$ cat config.mk
export PLATFORM = asap7
export DESIGN_NAME = timer_peripheral
export DESIGN_NICKNAME = d
export VERILOG_FILES = /design/src/rtl/timer_peripheral.sv
export SDC_FILE = /design/constraint.sdc
export NUM_CORES = 1
export LEC_CHECK = 0
export CAP_MARGIN = 5
export CORE_UTILIZATION = 64
export CORNER = BC
export CTS_CLUSTER_DIAMETER = 50
export CTS_CLUSTER_SIZE = 8
export DETAILED_ROUTE_END_ITERATION = 6
export DONT_BUFFER_PORTS = 1
export PLACE_DENSITY = 0.84
export SKIP_LAST_GASP = 1
export SYNTH_ARGS = -nofsm -noshare
export SYNTH_HDL_FRONTEND = slang
export SYNTH_SLANG_ARGS = --single-unit
$ cat constraint.sdc
# times in ps, capacitances in fF
create_clock -name clk -period 260 [get_ports clk]
set_input_delay 52 -clock clk [delete_from_list [all_inputs] [get_ports clk]]
set_output_delay 52 -clock clk [all_outputs]
set_load 1 [all_outputs]
$ cat src/rtl/timer_peripheral.sv
// Memory-mapped timer / LED / switch / 7-segment register block on the CPU data bus.
// The interval timer reloads TL from TH on overflow and raises a sticky, maskable interrupt.
module timer_peripheral #(
  parameter int TIMER_W = 32
) (
  input  logic        clk,
  input  logic        reset,
  input  logic        rd,
  input  logic        wr,
  input  logic [31:0] addr,
  input  logic [31:0] wdata,
  output logic [31:0] rdata,
  input  logic [7:0]  switch,
  output logic [7:0]  led,
  output logic [11:0] digi,
  output logic        irqout
);

  localparam logic [2:0] OFF_TH   = 3'd0;
  localparam logic [2:0] OFF_TL   = 3'd1;
  localparam logic [2:0] OFF_TCON = 3'd2;
  localparam logic [2:0] OFF_LED  = 3'd3;
  localparam logic [2:0] OFF_SW   = 3'd4;
  localparam logic [2:0] OFF_DIGI = 3'd5;

  logic [TIMER_W-1:0] th_q, th_d;
  logic [TIMER_W-1:0] tl_q, tl_d;
  logic [2:0]         tcon_q, tcon_d;
  logic [7:0]         led_q, led_d;
  logic [11:0]        digi_q, digi_d;

  logic       sel;
  logic [2:0] off;
  logic       wr_sel;
  logic       overflow;
  logic       status_set;

  // Address bits outside the decoded window are intentionally ignored.
  logic unused_addr_bits;
  assign unused_addr_bits = ^{addr[27:5], addr[1:0]};

  assign sel        = (addr[31:28] == 4'h4);
  assign off        = addr[4:2];
  assign wr_sel     = wr & sel;
  assign overflow   = tcon_q[0] & (&tl_q);
  assign status_set = overflow & tcon_q[1];

  always_comb begin
    th_d   = th_q;
    tl_d   = tl_q;
    tcon_d = tcon_q;
    led_d  = led_q;
    digi_d = digi_q;

    // Timer update first; a CPU write below overrides it for the same register.
    if (tcon_q[0]) begin
      tl_d = overflow ? th_q : tl_q + 1'b1;
    end
    if (status_set) begin
      tcon_d[2] = 1'b1;
    end

    if (wr_sel) begin
      case (off)
        OFF_TH:   th_d   = wdata[TIMER_W-1:0];
        OFF_TL:   tl_d   = wdata[TIMER_W-1:0];
        OFF_TCON: tcon_d = wdata[2:0];
        OFF_LED:  led_d  = wdata[7:0];
        OFF_DIGI: digi_d = wdata[11:0];
        default:  ;
      endcase
    end
  end

  always_ff @(posedge clk) begin
    if (reset) begin
      th_q   <= '0;
      tl_q   <= '0;
      tcon_q <= 3'b000;
      led_q  <= 8'h00;
      digi_q <= 12'h000;
    end else begin
      th_q   <= th_d;
      tl_q   <= tl_d;
      tcon_q <= tcon_d;
      led_q  <= led_d;
      digi_q <= digi_d;
    end
  end

  // Reads see the registered (pre-write) values, so rd+wr to one register returns the old value.
  always_comb begin
    rdata = 32'h0;
    if (rd && sel) begin
      case (off)
        OFF_TH:   rdata = 32'(th_q);
        OFF_TL:   rdata = 32'(tl_q);
        OFF_TCON: rdata = {29'h0, tcon_q};
        OFF_LED:  rdata = {24'h0, led_q};
        OFF_SW:   rdata = {24'h0, switch};
        OFF_DIGI: rdata = {20'h0, digi_q};
        default:  rdata = 32'h0;
      endcase
    end
  end

  assign led    = led_q;
  assign digi   = digi_q;
  assign irqout = tcon_q[1] & tcon_q[2];

endmodule

After elaboration in Yosys (flattened, before gate mapping)
Cells that the tools add are included.
{"block": "word_totals", "elab_cells": 33, "register_bits": 87, "out_inout_bits": 53}
{"block": "classes", "n_eq_ne": 6, "mux": 9, "n_reduce_logical": 7, "add_sub_neg": 1, "n_bitwise": 4}
{"cell": "$pmux W32 S6", "count": 1}
{"cell": "$mux W32", "count": 5}
{"cell": "$add A32 B1 Y32 const B", "count": 1}
{"cell": "$reduce_and A32 Y1", "count": 1}
{"cell": "$reduce_and A2 Y1", "count": 4}
{"cell": "$eq A3 B2 Y1 const B", "count": 2}
{"cell": "$eq A3 B3 Y1 const B", "count": 2}
{"cell": "$mux W3", "count": 2}
{"cell": "$and A1 B1 Y1", "count": 4}
{"cell": "$eq A4 B3 Y1 const B", "count": 1}
{"cell": "$eq A3 B1 Y1 const B", "count": 1}
{"cell": "$logic_not A3 Y1", "count": 1}
{"cell": "$logic_and A1 B1 Y1", "count": 1}
{"cell": "$mux W1", "count": 1}

Longest topological paths before layout
Gate-level depths: netlist (run 1).
{"block": "depth", "ltp_word": 6, "mapped_depth": 9}

Least setup slack after synthesis (run 1)
Ideal clock, no wire load.
{"block": "synth_path", "path_kind": "in2out", "startpoint": "in addr[4]", "endpoint": "out rdata[1]", "n_path_buf": 4, "arrival_ps": 203.5, "setup_slack_ps": 4.5, "path_stages": 7, "required_ps": 208.0, "path_cell_list": "BUFx2 -> OR3x1 -> BUFx2 -> BUFx2 -> BUFx2 -> OA22x2 -> AOI21x1"}
{"block": "synth_via", "elab_chain_len": 3, "elab_cells_between_ends": 8, "cone_classes": "5 x eq/ne; 2 x mux; 1 x reduce/logical"}
{"item": "from (decl)", "line_no": "10", "rtl": "input logic [31:0] addr,"}
{"item": "$eq A3 B3 Y1, or another cell as far along", "line_no": "95", "rtl": "case (off)"}
{"item": "$pmux W32 S6 *", "line_no": "95"}
{"item": "$mux W32 *", "line_no": "94", "rtl": "if (rd && sel) begin"}
{"item": "to (decl)", "line_no": "12", "rtl": "output logic [31:0] rdata,"}
Mark *: on every way between the ends. The rest lies on a longest branch, timed or not.

Final worst setup path (run 1)
{"block": "layout_path", "startpoint": "reg tl_q[1]", "endpoint": "reg tl_q[16]"}
{"block": "layout_via", "elab_chain_len": 6, "elab_cells_between_ends": 7, "cone_classes": "1 x add/sub; 4 x mux; 1 x bitwise; 1 x reduce/logical"}
{"item": "from (decl)", "line_no": "27", "rtl": "logic [TIMER_W-1:0] tl_q, tl_d;"}
{"item": "from (signal assigned)", "line_no": "84", "rtl": "tl_q <= tl_d;"}
{"item": "parallel branches: the longest is 2 deep, another holds $add A32 B1 Y32"}
{"item": "$mux W32 *", "line_no": "57", "rtl": "tl_d = overflow ? th_q : tl_q + 1'b1;"}
{"item": "$mux W32 *", "line_no": "56", "rtl": "if (tcon_q[0]) begin"}
{"item": "$mux W32", "line_no": "64", "rtl": "case (off)"}
{"item": "$mux W32 *", "line_no": "63", "rtl": "if (wr_sel) begin"}
Every way passes the cells marked *.
A chain may end at the register's enable or synchronous reset.

==> results of run 1 <==
-- through the flow --
step / worst slack [ps] / cell area (µm²) / utilization (%) / hold WS, ps / instances
2_1_floorplan: 4.51 / 81.7 / - / 49.5 / 652
4_1_cts: 14.4 / 84.5 / 68.0 / 1.85 / 723
6_report: 13.1 / 84.5 / 68.0 / 3.26 / 723
5_1_grt: 5.91 / 84.5 / 68.0 / 0.428 / 723
3_5_place_dp: 18.4 / 82.6 / 66.4 / 49.1 / 706
3_3_place_gp: 20.8 / 82.6 / 66.4 / 48.4 / 706
-- registers in the layout, indices dropped and copies added (netlist names) --
signal / flops
th_q: 32
tcon_q: 3
digi: 12
led: 8
tl_q: 32
-- report_power, final --
part / internal, mW / switching (mW)
registers: 0.504 / 0.00244
clock network: 0.169 / 0.174
logic: 0.0227 / 0.0306
total: 0.696 / 0.207
-- path summary, 6_finish.rpt --
kind / start / depth (start not counted) / end
worst max register to register: tl_q[1] / 6 / tl_q[16]
worst min-delay path: wdata[16] / 2 / tl_q[16]
worst max-delay path: tl_q[1] / 6 / tl_q[16]
worst min register to register: th_q[14] / 2 / tl_q[14]
-- layout by cell type (no fill, tap or decap), types with 9 or more instances in the layout --
master,synthesis,layout
BUFx4,0,9
AO21x1,20,20
OAI21x1,16,16
XNOR2x2,11,11
DFFHQNx1,87,87
NOR2x1,39,39
NAND2x1,68,68
OR3x1,25,25
OR2x2,10,10
INVx1,54,54
AOI21x1,28,28
OA211x2,90,90
OA21x2,43,43
OR4x1,34,34
BUFx3,3,27
XOR2x2,10,10
OA22x2,24,24
-- final cells by class --
class / instances / area (µm²) / share of cell area [%]
tap: 82 / 2.39 / 2.83
timing repair buffer: 35 / 3.46 / 4.09
clock buffer: 15 / 1.81 / 2.14
clock inverter: 1 / 0.0729 / 0.0863
multi-input combinational: 449 / 49.1 / 58.0
sequential: 87 / 25.4 / 30.0
inverter: 54 / 2.36 / 2.79
-- metal layers --
metal  vias up  part of all wire [%]  wire length (µm)  global-route usage (%)
M5           0                   5.2                96                    4.75
M1        2322                     -                 -                       -
M3         567                    49               905                    25.6
M6           0                     0                 0                       0
M7           -                     0                 0                       0
M2        3408                    32               587                    27.2
M4          98                    14               265                    4.74
-- critical path, cell delays in order, from the launching register on --
cell and delay (ps):
DFFHQNx1 50, OR4x1 45, OR2x2 37, OR3x1 41, BUFx6f 26, OA22x2 22, OAI22x1 10
-- cell families (layout without fill, tap and decap cells) --
kind of cell | count (synthesis) | count (layout) | share of synthesized area [%]
AO/OA/AOI/OAI | 240 | 240 | 34.8
flip-flops | 87 | 87 | 31.1
AND/OR/NAND/NOR | 188 | 188 | 21.1
XOR/XNOR | 21 | 21 | 4.12
buffers and inverters | 116 | 105 | 8.89
==> qor.yml, run 1 <==
sta:
  tns_ps: 0
  maxSlewHeadroom_pct: 69.3
  timing_hold_violations_final: 0
  worst_case_clock_skew_ps: 2.95
  period_needed_ps: 247
  transition_time_of_the_tightest_slew_check_pin_ps: 98.2
  setup_viol: 0
  fin_crit_sh_pct: 95.0
  timing.fmax_mhz: 4050
  grt_setup_unrepaired: "false"
  final-max-slew-violation-count: 0
placed_design:
  hpwl_um: 1330
  io_buffers: 0
  place_congestion: 0.548
logic_synthesis:
  synth-seq-area-share_pct: 31.1
  yosysTopAreaCellShare_pct: 31.1
  synthDistinctLibCells: 30
  synth_seq_cells: 87
  netlist_area_um2: 81.7
  postSynthCellCount: 652
  yosysMostFrequentCell: "OA211x2"
  synth.net_count: 728
  synth_async_sr_flop_share_pct: 0
  syn_area_per_cell_um2: 0.125
  synth-main-ff-cell: "DFFHQNx1"
  synth.top_cells.by_area: "DFFHQNx1, OA211x2, NAND2x1, OA21x2, BUFx2"
  netlist.top_cell.by_area: "DFFHQNx1"
  yosysWarnings: 1
  synth_top_cells_by_count: "OA211x2, DFFHQNx1, NAND2x1"
power:
  ir_worst_vdd_mv: 6.98
  pnr_total_power_mw: 0.903
  p_leak_nw: 56.3
  power_density_nw_per_um2: 10700
critical_path:
  crit_path_start_kind: "register"
  worst-endpoint-required_ps: 296
  critical_path_peak_fanout: 15
  criticalPathCategory: "register to register"
  crit_end_element: "register"
  r2r_setup_slack_ps: 13
  timing.critical_path.arrival_ps: 283
floorplan:
  dieWidth_um: 13.3
  design.die.area_um2: 177
  num_rows: 41
  initial_utilization_pct: 65.7
  fp.dieH_um: 13.3
  area_of_the_placeable_core_um2: 124
  floorplan.io_pins: 129
route:
  vias: 6395
  detail_route.iter0.violations: 223
  final_antenna_net_count: 0
  avgViaCountPerCell: 8.85
  wirelength_um: 1860
  post_drt_wl_per_cell_um: 2.57
  drt_pre_antenna_iters: 4
  drcViolationCount: 0
final_layout:
  layout-area-overhead-vs-synth_pct: 3.46
  nNetsFinal: 712
  fill_cell_instance_count_of_the_final_layout: 649
  num_antenna_cells: 0
  post_route_cells_drive_above_1_share_pct: 39.2
global_routing:
  via_count_of_the_first_global_routing_pass: 5866
  maximum_number_of_pins_on_one_net_before_global_route_repair: 44
  gr-usage-all-layers_pct: 12.7
  grt_overflow: 0
  global_route_wire_length_before_repair_um: 2920
clocking:
  h-tree-depth: 3
  post_cts_resize_count: 0
  clk_latency_ps: 49
  cts_sinks: 87
  clk_pin_slew_worst_paths_ps: 19
  clock-root-buffer: "BUFx4"
  tritoncts: "done"
  cts-buffers-inserted: 9
  cts_hold_repair.buffers: 1
  post_cts.repair.setup_buffers: 0
  clk_path_buf_depth: 2
run:
  drv.max_cap_violation_count: 0
worst_hold_path:
  hold_class: "input pin to register"
status:
  status: "finished, final reports clean"
Note: power is estimated with default switching activity, not from simulation.
==> run 2, diff against run 1 <==
==> constraint.sdc (replaced) <==
# times in ps, capacitances in fF
create_clock -name clk -period 260 [get_ports clk]
set_input_delay 39 -clock clk [delete_from_list [all_inputs] [get_ports clk]]
set_output_delay 39 -clock clk [all_outputs]
set_load 1 [all_outputs]
==> qor.yml, run 2 (same netlist as run 1, synthesis figures left out) <==
status:
  status: "finished, final reports clean"
final_layout:
  nNetsFinal: 747
  post_route_cells_drive_above_1_share_pct: 42.2
  layout.cells.most_common: "OA211x2"
  highest_count_cells_in_the_layout_ignoring_fill_and_taps: "OA211x2, DFFHQNx1, NAND2x1, INVx1, OA21x2"
  sequential_area_um2: 25.4
  layout-area-overhead-vs-synth_pct: 5.98
  finished_core_util_pct: 69.6
  fill_cell_instance_count_of_the_final_layout: 651
  num_antenna_cells: 0
  multiInputGateArea_um2: 49.1
critical_path:
  crit_end_element: "register"
  timing.critical_path.arrival_ps: 286
  worst-endpoint-required_ps: 296
  cp_slowest_cell: "DFFHQNx1"
  r2r_setup_slack_ps: 10
  crit_path_end: "tl_q[16]"
  worst-r2r-cell-count: 6
  crit_path_start_kind: "register"
  critical_path_peak_fanout: 15
  r2r-start: "tl_q[1]"
  worstSetupStartpoint: "tl_q[1]"
  r2r_end: "tl_q[16]"
  crit_path_cell_trace: "OR4x1 > OR2x2 > OR3x1 > BUFx6f > OA22x2 > OAI22x1"
  criticalPathCategory: "register to register"
  timing.critical_path.slowest_cell_delay_ps: 51
clocking:
  clk_pin_slew_worst_paths_ps: 19
  clk_path_buf_depth: 2
  cts-buffers-inserted: 9
  post_cts_resize_count: 0
  post_cts.repair.setup_buffers: 0
  h-tree-depth: 3
  cts_sinks: 87
  cts_hold_repair.buffers: 33
  clock-root-buffer: "BUFx4"
  clk_latency_ps: 49
  tritoncts: "done"
route:
  final_antenna_net_count: 0
  post_drt_wl_per_cell_um: 2.54
  vias: 6513
  drcViolationCount: 0
  wirelength_um: 1920
  avgViaCountPerCell: 8.60
  drt_pre_antenna_iters: 4
  detail_route.iter0.violations: 139
power:
  pnr_total_power_mw: 0.872
  p_leak_nw: 57.2
  ir_worst_vdd_mv: 7.78
  power_density_nw_per_um2: 10100
placed_design:
  place_congestion: 0.541
  pre_cts_slack_ps: 17.2
  io_buffers: 0
  hpwl_um: 1340
floorplan:
  area_of_the_placeable_core_um2: 124
  fp.dieH_um: 13.3
  num_rows: 41
  floorplan.io_pins: 129
  dieWidth_um: 13.3
  design.die.area_um2: 177
  initial_utilization_pct: 65.7
sta:
  fin_crit_sh_pct: 96.0
  timing_hold_violations_final: 0
  timing.fmax_mhz: 4010
  hold-worst-slack_ps: 3.24
  grt_setup_unrepaired: "false"
  maxSlewHeadroom_pct: 64.9
  setup_viol: 0
  worst_case_clock_skew_ps: 3.18
  tns_ps: 0
  layout_setup_ws_ps: 10.3
  final-max-slew-violation-count: 0
  period_needed_ps: 250
  transition_time_of_the_tightest_slew_check_pin_ps: 112
global_routing:
  gr-usage-all-layers_pct: 13.1
  via_count_of_the_first_global_routing_pass: 5980
  global_route_wire_length_before_repair_um: 3020
  maximum_number_of_pins_on_one_net_before_global_route_repair: 43
  grt_overflow: 0
worst_hold_path:
  hold_class: "input pin to register"
run:
  drv.max_cap_violation_count: 0
[run 2: layout make-up]
type / count / area share (%)
sequential: 87 / 29.3
tap: 82 / 2.76
timing repair buffer: 70 / 6.82
clock buffer: 15 / 1.72
multi-input combinational: 449 / 56.7
inverter: 54 / 2.73
[run 2: how the worst min path moves through the flow]
stage | from | end | cells past startpoint
global route | wdata[30] | tl_q[30] | 2
finish | wdata[26] | tl_q[26] | 2
detailed placement | reset | tl_q[15] | 1
CTS | wdata[26] | tl_q[26] | 2
floorplan | wdata[2] | tcon_q[2] | 2
global placement | reset | tl_q[1] | 1
[run 2: critical path, delay by kind of cell (launching register included)]
kind	cells	cell delay [ps]
flip-flops	1	51
buffers and inverters	1	26
AO/OA/AOI/OAI	2	31
AND/OR/NAND/NOR	3	125
[run 2: layer usage]
metal  share of wire [%]  vias up  track usage, %  routed length (µm)
M4                    13       93            3.58                 246
M2                    33     3482            28.8                 631
M7                     0        -               0                   0
M5                   4.3        0            4.62                  82
M1                     -     2391               -                   -
M3                    50      547            27.2                 960
M6                     0        0               0                   0
[run 2: metrics by stage]
stage / cell area (µm²) / cells
global placement: 82.5 / 707
floorplan: 81.7 / 652
CTS: 86.4 / 755
global route: 86.6 / 757
detailed placement: 82.5 / 707
finish: 86.6 / 757
[run 2: report_power, final]
group	switching, mW	total, mW	internal (mW)
Combinational	0.0372	0.0690	0.0317
Clock	0.170	0.296	0.125
Sequential	0.00246	0.507	0.505
